File: src/rtl/dpram_arb.sv
// dpram_arb: lets two clients (A, B) share a single-clock simple dual-port RAM.
// The read and write ports are arbitrated separately, so one read and one write can be served
// in the same cycle. Each port has its own round-robin priority bit. Reads have a fixed 3-cycle
// latency and return data with a per-client valid strobe. A read and a write to the same
// address in the same cycle can be forwarded (FWD = 1). All RAM-side outputs are registered.
//
// Ports
//   clk, rst_n             single clock, synchronous active-low reset
//   x_req/x_we/x_addr/     client x request (x = a, b); held stable until granted
//   x_wdata
//   x_gnt                  combinational grant; access accepted on req & gnt at the clk edge
//   x_rvalid/x_rdata       one-cycle read-data strobe and registered read data
//   ram_rd_addr            registered RAM read address
//   ram_rd_data            RAM read data (synchronous read, one cycle after ram_rd_addr)
//   ram_wr_addr/data/en    registered RAM write port
module dpram_arb #(
    parameter int unsigned ASZ = 10,
    parameter int unsigned DSZ = 16,
    parameter bit          FWD = 1'b1
) (
    input  logic           clk,
    input  logic           rst_n,
    input  logic           a_req,
    input  logic           a_we,
    input  logic [ASZ-1:0] a_addr,
    input  logic [DSZ-1:0] a_wdata,
    output logic           a_gnt,
    output logic           a_rvalid,
    output logic [DSZ-1:0] a_rdata,
    input  logic           b_req,
    input  logic           b_we,
    input  logic [ASZ-1:0] b_addr,
    input  logic [DSZ-1:0] b_wdata,
    output logic           b_gnt,
    output logic           b_rvalid,
    output logic [DSZ-1:0] b_rdata,
    output logic [ASZ-1:0] ram_rd_addr,
    input  logic [DSZ-1:0] ram_rd_data,
    output logic [ASZ-1:0] ram_wr_addr,
    output logic [DSZ-1:0] ram_wr_data,
    output logic           ram_wr_en
);

    typedef enum logic {PriA = 1'b0, PriB = 1'b1} pri_e;

    // Read tag travelling alongside the RAM access; id 0 = A, 1 = B.
    typedef struct packed {
        logic           valid;
        logic           id;
        logic           hit;
        logic [DSZ-1:0] data;
    } tag_t;

    pri_e           rd_pri_q, rd_pri_d;
    pri_e           wr_pri_q, wr_pri_d;
    logic           a_rd_cand, b_rd_cand, a_wr_cand, b_wr_cand;
    logic           a_rd_gnt, b_rd_gnt, a_wr_gnt, b_wr_gnt;
    logic           rd_acc, wr_acc;
    logic [ASZ-1:0] rd_addr_sel, wr_addr_sel;
    logic [DSZ-1:0] wr_data_sel, rdata_sel;
    tag_t           tag1_d, tag1_q, tag2_q;

    logic [ASZ-1:0] rd_addr_q, wr_addr_q;
    logic [DSZ-1:0] wr_data_q;
    logic           wr_en_q;
    logic           a_rvalid_q, b_rvalid_q;
    logic [DSZ-1:0] a_rdata_q, b_rdata_q;

    always_comb begin
        // Gating with rst_n keeps the grants low during reset.
        a_rd_cand = rst_n & a_req & ~a_we;
        b_rd_cand = rst_n & b_req & ~b_we;
        a_wr_cand = rst_n & a_req & a_we;
        b_wr_cand = rst_n & b_req & b_we;

        a_rd_gnt = a_rd_cand & (~b_rd_cand | (rd_pri_q == PriA));
        b_rd_gnt = b_rd_cand & (~a_rd_cand | (rd_pri_q == PriB));
        a_wr_gnt = a_wr_cand & (~b_wr_cand | (wr_pri_q == PriA));
        b_wr_gnt = b_wr_cand & (~a_wr_cand | (wr_pri_q == PriB));

        a_gnt  = a_rd_gnt | a_wr_gnt;
        b_gnt  = b_rd_gnt | b_wr_gnt;
        rd_acc = a_rd_gnt | b_rd_gnt;
        wr_acc = a_wr_gnt | b_wr_gnt;

        // The winner hands priority to the other client.
        rd_pri_d = rd_pri_q;
        if (a_rd_gnt) begin
            rd_pri_d = PriB;
        end else if (b_rd_gnt) begin
            rd_pri_d = PriA;
        end
        wr_pri_d = wr_pri_q;
        if (a_wr_gnt) begin
            wr_pri_d = PriB;
        end else if (b_wr_gnt) begin
            wr_pri_d = PriA;
        end

        rd_addr_sel = a_rd_gnt ? a_addr : b_addr;
        wr_addr_sel = a_wr_gnt ? a_addr : b_addr;
        wr_data_sel = a_wr_gnt ? a_wdata : b_wdata;

        // A same-cycle write lands in the RAM on the same edge that samples the read,
        // so the RAM returns old data; the tag carries the new data for forwarding.
        tag1_d.valid = rd_acc;
        tag1_d.id    = b_rd_gnt;
        tag1_d.hit   = rd_acc & wr_acc & (rd_addr_sel == wr_addr_sel);
        tag1_d.data  = wr_data_sel;

        rdata_sel = (FWD && tag2_q.hit) ? tag2_q.data : ram_rd_data;
    end

    always_ff @(posedge clk) begin
        if (!rst_n) begin
            rd_pri_q   <= PriA;
            wr_pri_q   <= PriA;
            rd_addr_q  <= '0;
            wr_addr_q  <= '0;
            wr_data_q  <= '0;
            wr_en_q    <= 1'b0;
            tag1_q     <= '0;
            tag2_q     <= '0;
            a_rvalid_q <= 1'b0;
            b_rvalid_q <= 1'b0;
            a_rdata_q  <= '0;
            b_rdata_q  <= '0;
        end else begin
            rd_pri_q <= rd_pri_d;
            wr_pri_q <= wr_pri_d;
            if (rd_acc) begin
                rd_addr_q <= rd_addr_sel;
            end
            wr_en_q <= wr_acc;
            if (wr_acc) begin
                wr_addr_q <= wr_addr_sel;
                wr_data_q <= wr_data_sel;
            end
            tag1_q     <= tag1_d;
            tag2_q     <= tag1_q;
            a_rvalid_q <= tag2_q.valid & ~tag2_q.id;
            b_rvalid_q <= tag2_q.valid & tag2_q.id;
            if (tag2_q.valid && !tag2_q.id) begin
                a_rdata_q <= rdata_sel;
            end
            if (tag2_q.valid && tag2_q.id) begin
                b_rdata_q <= rdata_sel;
            end
        end
    end

    assign ram_rd_addr = rd_addr_q;
    assign ram_wr_addr = wr_addr_q;
    assign ram_wr_data = wr_data_q;
    assign ram_wr_en   = wr_en_q;
    assign a_rvalid    = a_rvalid_q;
    assign b_rvalid    = b_rvalid_q;
    assign a_rdata     = a_rdata_q;
    assign b_rdata     = b_rdata_q;

endmodule
File: config.mk
export PLATFORM = asap7
export DESIGN_NAME = dpram_arb
export DESIGN_NICKNAME = d
export VERILOG_FILES = /design/src/rtl/dpram_arb.sv
export SDC_FILE = /design/constraint.sdc
export NUM_CORES = 1
export LEC_CHECK = 0
export BUFFER_PORTS_ARGS = -buffer_cell BUFx2_ASAP7_75t_R
export CORE_UTILIZATION = 41
export CORNER = TC
export DETAILED_ROUTE_END_ITERATION = 6
export MAX_ROUTING_LAYER = M5
export PLACE_DENSITY = 0.68
export SETUP_SLACK_MARGIN = 5.0
export SYNTH_ARGS = -nofsm -noshare
export SYNTH_HDL_FRONTEND = slang
export SYNTH_SLANG_ARGS = --single-unit
export TNS_END_PERCENT = 20
File: constraint.sdc
# times in ps, capacitances in fF
create_clock -name clk -period 225 [get_ports clk]
set_input_delay 11.25 -clock clk [delete_from_list [all_inputs] [get_ports clk]]
set_output_delay 11.25 -clock clk [all_outputs]
set_load 2 [all_outputs]
==> reports/metrics.cfg, run 1 <==
[status]
status=finished with violations
violations=negative setup slack

[power_and_ir_drop]
combPwrFrac_pct=19.1
p_switching_mw=0.304
seqPwrFrac_pct=54.5
switching_share_pct=26.2
design_power_total_mw=1.16
vdd_ir_drop_max_mv=4.59
internal-power_mw=0.854
leakagePower_nw=84.2
power_density_nw_per_um2=12800
pwr-share-clk_pct=26.3

[setup_path]
r2r_cells=6
r2r-start=rd_pri_q
cp-end-kind=primary output
required_ps=214
r2r_end=ram_rd_addr[2]
regToRegSetupSlack_ps=-3
worst-path-max-fanout=3
critical_path.slowest_cell=DFFHQNx1
cpPeakStageDelay_ps=63
crit_type=reg2out
critPathTopFamily=flip-flops
crit_arrival_ps=237
crit_buf_inv=2
crit_start=rd_pri_q
worstPathCellList=OR3x1 > BUFx6f > AO21x1 > BUFx3
start_kind=register

[place]
pre_cts_ws_ps=6.46
gp_congestion=0.615
portBuffers=146
place_area_sq_um=82.0
dp_cells=766
hpwl_um=1060

[routing]
drt-initial-drc-count=131
wl_m4_um=133
totalWireLength_um=1480
antenna_left=0
remaining_drc_errors=0
wl_m2_um=622
detail_route.vias_per_cell=6.08
first_pass_iters=4
wl_per_cell_um=1.71
dr_total_vias=5283
wl_m3_um=648

[synth]
yosysUniqueCellTypes=21
ys_seq_elements=111
avgSynthCellArea_sq_um=0.127
synthArstFlopShare_pct=0
seq_area_frac_synth_pct=46.7
synth_cells=545
synth_warnings=1
synth_area_leaders=DFFHQNx1 (47%), OA211x2 (12%), AO21x1 (7.7%)
yosys-top-cells-count=DFFHQNx1 (111), INVx1 (81), OA211x2 (70)
synth_area_sq_um=69.4
synth_top_area_share_pct=46.7
synth_most_common_cell=DFFHQNx1
synth-main-ff-cell=DFFHQNx1
yosys.area.top_type=DFFHQNx1
synth_nets=619

[min_path]
whs_endpoint=tag1_q[17]
hold_path_class=in2reg
holdPathStages=5
hp-start=b_req

[grt]
grt_use_total_pct=10.3
grt_pass1_vias=5070
grt-ovfl-total=0
grt_max_degree=48
grt_first_pass_wirelength_um=2350

[cells_and_area]
nets=844
n_fill_cell=857
stdcell_count=869
layout-area-overhead-vs-synth_pct=30.6
drive_above_1_share_pct=52.1
final_area_sq_um=90.6
antennaDiodeCount=0
fin_util_pct=55.1

[floorplanning]
core_area_sq_um=164
die_h_um=15.0
die_x_um=15.0
ios=147
dieArea_sq_um=225
start_util_pct=42.2
rows=47

[timing]
min_period_over_period_pct=110
final.min_clock_period_ps=249
setup_slack_ps=-23.6
setup_viol=10
max-slew-margin-rel_pct=72.3
rsz0062_at_grt=yes
hold_violations=0
slew_viol_final=0
tns_ps=-46.6
skew_ps=4.73
worstMarginPinSlew_ps=88.6
whs_ps=4.88
clock.fmax_mhz=4020

[clock_network]
cts_max_path_buffers=2
clock_latency_ps=66
cts.sinks=111
clkSlewWorstSetupHoldPaths_ps=31
root_buffer=BUFx4
cts_max_level=3
cts_buffers=9
cts_tree=built

[job]
maxCapViolCount=0

[timing repair]
item                                    4_1_cts  5_1_grt
gates cloned                                  1        2
gates resized for setup                       6        4
endpoints found under the hold margin        78        0
pin swaps                                    19       10
hold buffers                                 80        0
endpoints found under the setup margin       10       65
setup buffers                                 4        2
[worst min-delay path, delay by kind of cell]
kind / cells / cell delay [ps]
buffers and inverters: 3 / 39
AOI/OAI and AO/OA: 1 / 19
and+or+nand+nor: 1 / 17
[cells in the final DEF, fill, tap and decap left out, drive strengths merged, types with 2 or more instances in the layout]
cell type	instances
BUF	265
NAND2	47
XNOR2	9
AND2	53
NOR2	37
AND4	2
AO21	61
INV	84
AND3	14
DFFHQN	111
OAI21	2
OR3	15
OA211	70
[area by class of cell]
cell class / instances / area, sq um / area share (%)
Multi-Input combinational cell: 315 / 30.6 / 33.8
Clock inverter: 3 / 0.321 / 0.354
Timing Repair Buffer: 252 / 19.7 / 21.7
Sequential cell: 111 / 32.4 / 35.7
Tap cell: 94 / 2.74 / 3.03
Clock buffer: 13 / 1.34 / 1.48
Inverter: 81 / 3.54 / 3.91
[routing by layer]
layer | up-vias | part of all wire, % | global-route usage, %
M1 | 2213 | - | -
M2 | 2685 | 42 | 18.3
M3 | 311 | 44 | 14.6
M4 | 74 | 9.0 | 2.68
M5 | 0 | 5.3 | 3.37
M6 | 0 | 0 | -
M7 | - | 0 | -
[cell families after synthesis]
group / count (synthesis) / share of synthesized area [%]
XOR/XNOR: 9 / 2.08
AO/OA/AOI/OAI: 136 / 20.4
buffers and inverters: 119 / 9.33
AND/OR/NAND/NOR: 170 / 21.5
flip-flops: 111 / 46.7
[flip-flops by register name, summed over array words and instances (netlist names), 10 cells and up]
| register | flops |
|---|---|
| ram_wr_addr | 10 |
| b_rdata | 16 |
| tag2_q | 19 |
| tag1_q | 19 |
| ram_wr_data | 16 |
| a_rdata | 16 |
| ram_rd_addr | 10 |
[power by group through the flow]
| stage | Clock, mW | Combinational, mW | Sequential (mW) |
|---|---|---|---|
| 3_5_place_dp | 0 | 0.193 | 0.656 |
| 4_1_cts | 0.310 | 0.220 | 0.631 |
| 2_1_floorplan | 0 | 0.132 | 0.655 |
| 3_3_place_gp | 0 | 0.191 | 0.656 |
| 6_report | 0.305 | 0.222 | 0.631 |
| 5_1_grt | 0.325 | 0.232 | 0.633 |
[worst max-delay path by stage]
| stage | end | slack, ps | depth (start not counted) |
|---|---|---|---|
| after floorplan | ram_wr_addr[4] | 5 | 5 |
| after global placement | ram_wr_data[13] | 9 | 5 |
| after detailed placement | ram_wr_data[13] | 6 | 5 |
| after CTS | a_gnt | -27 | 4 |
| after global routing | a_gnt | -34 | 4 |
| final | a_gnt | -24 | 4 |
No activity file was read; power rests on OpenSTA's default activity.
==> run 2, diff against run 1 <==
--- a/config.mk
+++ b/config.mk
@@ -10,8 +10,9 @@
 export CORNER = TC
 export DETAILED_ROUTE_END_ITERATION = 6
 export MAX_ROUTING_LAYER = M5
-export PLACE_DENSITY = 0.68
+export PLACE_DENSITY = 0.7
 export SETUP_SLACK_MARGIN = 5.0
+export SKIP_CTS_REPAIR_TIMING = 1
 export SYNTH_ARGS = -nofsm -noshare
 export SYNTH_HDL_FRONTEND = slang
 export SYNTH_SLANG_ARGS = --single-unit
==> reports/metrics.cfg, run 2 (synthesized netlist as in run 1, its figures left out) <==
[status]
status=finished with violations  ; unchanged
violations=negative setup slack  ; unchanged

[setup_path]
worst-path-max-fanout=7  ; was 3
cpPeakStageDelay_ps=64  ; was 63 ps
required_ps=214  ; about the same
crit_type=reg2out  ; unchanged
worstPathCellList=OR3x1 > BUFx6f > AO21x1 > BUFx3  ; unchanged
crit_arrival_ps=241  ; was 237 ps
start_kind=register  ; unchanged
cp-end-kind=primary output  ; unchanged
critical_path.slowest_cell=DFFHQNx1  ; unchanged

[place]
hpwl_um=1070  ; was 1060 um
gp_congestion=0.627  ; was 0.615
place_area_sq_um=82.0  ; about the same
portBuffers=146  ; unchanged
dp_cells=768  ; was 766

[cells_and_area]
drive_above_1_share_pct=52.3  ; was 52.1%
final_common_cell=BUFx2  ; unchanged
stdcell_count=871  ; was 869
nets=846  ; was 844
layout_common_cells=BUFx2 (228), DFFHQNx1 (111), INVx1 (81)  ; unchanged
seq_area_sq_um=32.4  ; unchanged
n_fill_cell=830  ; was 857
largest_registers=tag1_q x19, tag2_q x19  ; unchanged
antennaDiodeCount=0  ; unchanged
final_area_sq_um=91.4  ; was 90.6 sq um
multi_input_area_sq_um=30.6  ; unchanged
layout-area-overhead-vs-synth_pct=31.7  ; was 30.6%

[routing]
dr_total_vias=5339  ; was 5283
antenna_left=0  ; unchanged
remaining_drc_errors=0  ; unchanged
wl_per_cell_um=1.68  ; was 1.71 um
first_pass_iters=4  ; unchanged
totalWireLength_um=1460  ; was 1480 um
detail_route.vias_per_cell=6.13  ; was 6.08
drt-initial-drc-count=138  ; was 131

[grt]
grt_first_pass_wirelength_um=2210  ; was 2350 um
grt_use_total_pct=9.66  ; was 10.3%
grt_max_degree=40  ; was 48
grt_pass1_vias=4815  ; was 5070
grt-ovfl-total=0  ; unchanged

[job]
maxCapViolCount=0  ; unchanged

[timing]
setup_viol=26  ; was 10
slew_viol_final=0  ; unchanged
final.min_clock_period_ps=252  ; was 249 ps
worstMarginPinSlew_ps=90.4  ; was 88.6 ps
min_period_over_period_pct=112  ; was 110%
setup_slack_ps=-26.8  ; was -23.6 ps
skew_ps=4.65  ; was 4.73 ps
hold_violations=0  ; unchanged
max-slew-margin-rel_pct=71.8  ; was 72.3%
clock.fmax_mhz=3970  ; was 4020 MHz
rsz0062_at_grt=yes  ; unchanged

[min_path]
hold_path_class=in2reg  ; unchanged

[floorplanning]
rows=47  ; unchanged
core_area_sq_um=164  ; unchanged
die_x_um=15.0  ; unchanged
die_h_um=15.0  ; unchanged
dieArea_sq_um=225  ; unchanged
start_util_pct=42.2  ; unchanged
ios=147  ; unchanged

[clock_network]
root_buffer=BUFx4  ; unchanged
clkSlewWorstSetupHoldPaths_ps=32  ; was 31 ps
cts_buffers=9  ; unchanged
clock_latency_ps=67  ; was 66 ps
cts_max_path_buffers=2  ; unchanged
cts.sinks=111  ; unchanged
cts_tree=built  ; unchanged
cts_max_level=3  ; unchanged

[power_and_ir_drop]
leakagePower_nw=84.3  ; was 84.2 nW
vdd_ir_drop_max_mv=4.14  ; was 4.59 mV
power_density_nw_per_um2=13500  ; was 12800 nW/um^2

## run 2: cell count changes in the layout (fill, tap and decap cells not counted), sizes merged
cell	before	now
CKINVDC	0	2
## run 2: worst max-delay path: cells and delay by family, from the launching register on
family	cells	cell delay, ps
buffers and inverters	2	44
AO/OA/AOI/OAI	1	23
flip-flops	1	64
AND/OR/NAND/NOR	1	40
## run 2: final cells by class
cell class | count | area share [%]
clock buffer | 11 | 1.96
clock inverter | 5 | 1.01
inverter | 81 | 3.88
multi-input combinational | 315 | 33.5
sequential | 111 | 35.4
tap | 94 | 3.00
timing repair buffer | 254 | 21.3
## run 2: through the flow
stage,hold slack (ps),setup WS [ps],util (%),setup TNS (ps),total power [mW]
2_1_floorplan,28.8,4.66,-,0,0.787
5_1_grt,-0.258,-37.2,55.6,-296,1.26
3_5_place_dp,49.2,5.76,49.9,0,0.849
6_report,3.77,-26.8,55.6,-117,1.23
3_3_place_gp,49.3,9.41,49.9,0,0.847
4_1_cts,-23.9,-40.8,51.5,-63.5,1.21
## run 2: where the power goes
| group | internal (mW) | switching, mW | leakage (nW) | total (mW) |
|---|---|---|---|---|
| logic | 0.123 | 0.0968 | 56.4 | 0.220 |
| registers | 0.616 | 0.0153 | 24.8 | 0.631 |
| clock network | 0.175 | 0.204 | 3.11 | 0.379 |
| total | 0.914 | 0.317 | 84.3 | 1.23 |
## run 2: metal layers
| metal | GRT usage (%) | vias up | routed length (um) |
|---|---|---|---|
| M6 | - | 0 | 0 |
| M1 | - | 2217 | - |
| M3 | 13.6 | 354 | 650 |
| M4 | 2.73 | 91 | 143 |
| M7 | - | - | 0 |
| M2 | 16.7 | 2677 | 578 |
| M5 | 3.58 | 0 | 90 |
## run 2: path summary, 6_finish.rpt
check / start / end / slack, ps / depth (start not counted)
max: rd_pri_q / a_gnt / -27 / 4
min: b_req / tag1_q[17] / 4 / 5
min reg2reg: tag1_q[18] / tag2_q[18] / 45 / 1
max reg2reg: rd_pri_q / ram_rd_addr[8] / -7 / 6
==> run 3, diff against run 2 <==
--- a/config.mk
+++ b/config.mk
@@ -8,9 +8,11 @@
 export BUFFER_PORTS_ARGS = -buffer_cell BUFx2_ASAP7_75t_R
 export CORE_UTILIZATION = 41
 export CORNER = TC
+export CTS_BUF_LIST = BUFx8_ASAP7_75t_R
 export DETAILED_ROUTE_END_ITERATION = 6
 export MAX_ROUTING_LAYER = M5
 export PLACE_DENSITY = 0.7
+export RECOVER_POWER = 25
 export SETUP_SLACK_MARGIN = 5.0
 export SKIP_CTS_REPAIR_TIMING = 1
 export SYNTH_ARGS = -nofsm -noshare
==> reports/metrics.cfg, run 3 (synthesized netlist as in run 1, its figures left out) <==
[timing]
whs_ps=7.49  ; was 3.77 ps
worstMarginPinSlew_ps=122  ; was 90.4 ps
slew_viol_final=0  ; unchanged
min_period_over_period_pct=104  ; was 112%
setup_slack_ps=-8.72  ; was -26.8 ps
setup_viol=14  ; was 26
final.min_clock_period_ps=234  ; was 252 ps
rsz0062_at_grt=yes  ; unchanged
hold_violations=0  ; unchanged
skew_ps=3.51  ; was 4.65 ps
clock.fmax_mhz=4280  ; was 3970 MHz
max-slew-margin-rel_pct=62.0  ; was 71.8%

[routing]
totalWireLength_um=1390  ; was 1460 um
dr_total_vias=5014  ; was 5339
remaining_drc_errors=0  ; unchanged
drt-initial-drc-count=139  ; was 138
detail_route.vias_per_cell=6.21  ; was 6.13
first_pass_iters=4  ; unchanged
antenna_left=0  ; unchanged
wl_per_cell_um=1.72  ; was 1.68 um

[power_and_ir_drop]
power_density_nw_per_um2=13800  ; was 13500 nW/um^2
design_power_total_mw=1.20  ; was 1.23 mW
vdd_ir_drop_max_mv=4.19  ; was 4.14 mV
leakagePower_nw=79.8  ; was 84.3 nW

[cells_and_area]
final_common_cell=BUFx2  ; unchanged
fin_util_pct=52.7  ; was 55.6%
largest_registers=tag1_q x19, tag2_q x19  ; unchanged
layout-area-overhead-vs-synth_pct=25.0  ; was 31.7%
layout_common_cells=BUFx2 (164), DFFHQNx1 (111), INVx1 (81)  ; was BUFx2 (228), DFFHQNx1 (111), INVx1 (81)
antennaDiodeCount=0  ; unchanged
drive_above_1_share_pct=48.0  ; was 52.3%
nets=782  ; was 846

[clock_network]
cts_max_path_buffers=2  ; unchanged
cts_buffers=9  ; unchanged
clkSlewWorstSetupHoldPaths_ps=21  ; was 32 ps
root_buffer=BUFx8  ; was BUFx4
cts_tree=built  ; unchanged
clock_latency_ps=55  ; was 67 ps
cts.sinks=111  ; unchanged
cts_max_level=3  ; unchanged

[place]
hpwl_um=1070  ; unchanged
gp_congestion=0.627  ; unchanged
pre_cts_ws_ps=5.76  ; unchanged
portBuffers=146  ; unchanged

[min_path]
hold_path_class=in2reg  ; unchanged

[grt]
grt_use_total_pct=9.63  ; was 9.66%
grt-ovfl-total=0  ; unchanged
grt_max_degree=40  ; unchanged
grt_first_pass_wirelength_um=2210  ; about the same
grt_pass1_vias=4797  ; was 4815

[floorplanning]
rows=47  ; unchanged
dieArea_sq_um=225  ; unchanged
start_util_pct=42.2  ; unchanged
die_h_um=15.0  ; unchanged
ios=147  ; unchanged
die_x_um=15.0  ; unchanged
core_area_sq_um=164  ; unchanged

[setup_path]
crit_arrival_ps=222  ; was 241 ps
worst-path-max-fanout=7  ; unchanged
cp-end-kind=primary output  ; unchanged
crit_type=reg2out  ; unchanged
start_kind=register  ; unchanged
required_ps=214  ; about the same

[job]
maxCapViolCount=0  ; unchanged

[status]
violations=negative setup slack  ; unchanged
status=finished with violations  ; unchanged

run 3: cell types whose count changed in the layout (fill, tap and decap cells not counted):
cell | before | now
BUFx3 | 17 | 16
INVx4 | 0 | 2
BUFx24 | 2 | 0
BUFx4 | 9 | 0
BUFx4f | 0 | 1
BUFx8 | 0 | 9
BUFx2 | 228 | 164
run 3: layout make-up:
class | instances | area (sq um)
fillers | 855 | 77.8
flip-flops and latches | 111 | 32.4
multi-input cells | 315 | 30.6
repair buffers | 190 | 14.8
inverters | 81 | 3.54
well taps | 94 | 2.74
clock buffers | 9 | 1.57
clock inverters | 7 | 1.09
run 3: worst paths after layout:
check / start / to / slack, ps / depth (start not counted)
setup / recovery: rd_pri_q / a_gnt / -9 / 4
hold / removal: a_addr[5] / ram_rd_addr[5] / 7 / 4
setup reg to reg: wr_pri_q / ram_wr_addr[6] / -3 / 6
hold reg to reg: tag1_q[3] / tag2_q[3] / 46 / 1
run 3: stage by stage:
stage	instance area, sq um	TNS (ps)	cells
finish	86.7	-28.4	807
global route	86.7	-181	807
CTS	84.7	-29.6	784
detailed placement	82.0	0	768
global placement	82.0	0	768
floorplan	69.4	0	545
run 3: report_power, final:
| part | leakage [nW] | internal, mW | switching (mW) |
|---|---|---|---|
| Sequential | 24.8 | 0.618 | 0.0153 |
| Combinational | 52.1 | 0.109 | 0.0915 |
| Clock | 2.95 | 0.155 | 0.209 |
run 3: per-layer routing:
layer  routed length [um]  global-route usage (%)  share of wire [%]  vias up
M4                    132                    2.63                9.5       81
M7                      0                       -                  0        -
M5                     82                    3.53                5.9        0
M2                    565                    16.8                 41     2524
M3                    608                    13.5                 44      320
M6                      0                       -                  0        0
M1                      -                       -                  -     2089
run 3: worst max-delay path: stages, from the launching register on:
cell,delay (ps)
DFFHQNx1,60
OR3x1,40
BUFx6f,24
AO21x1,22
BUFx3,19
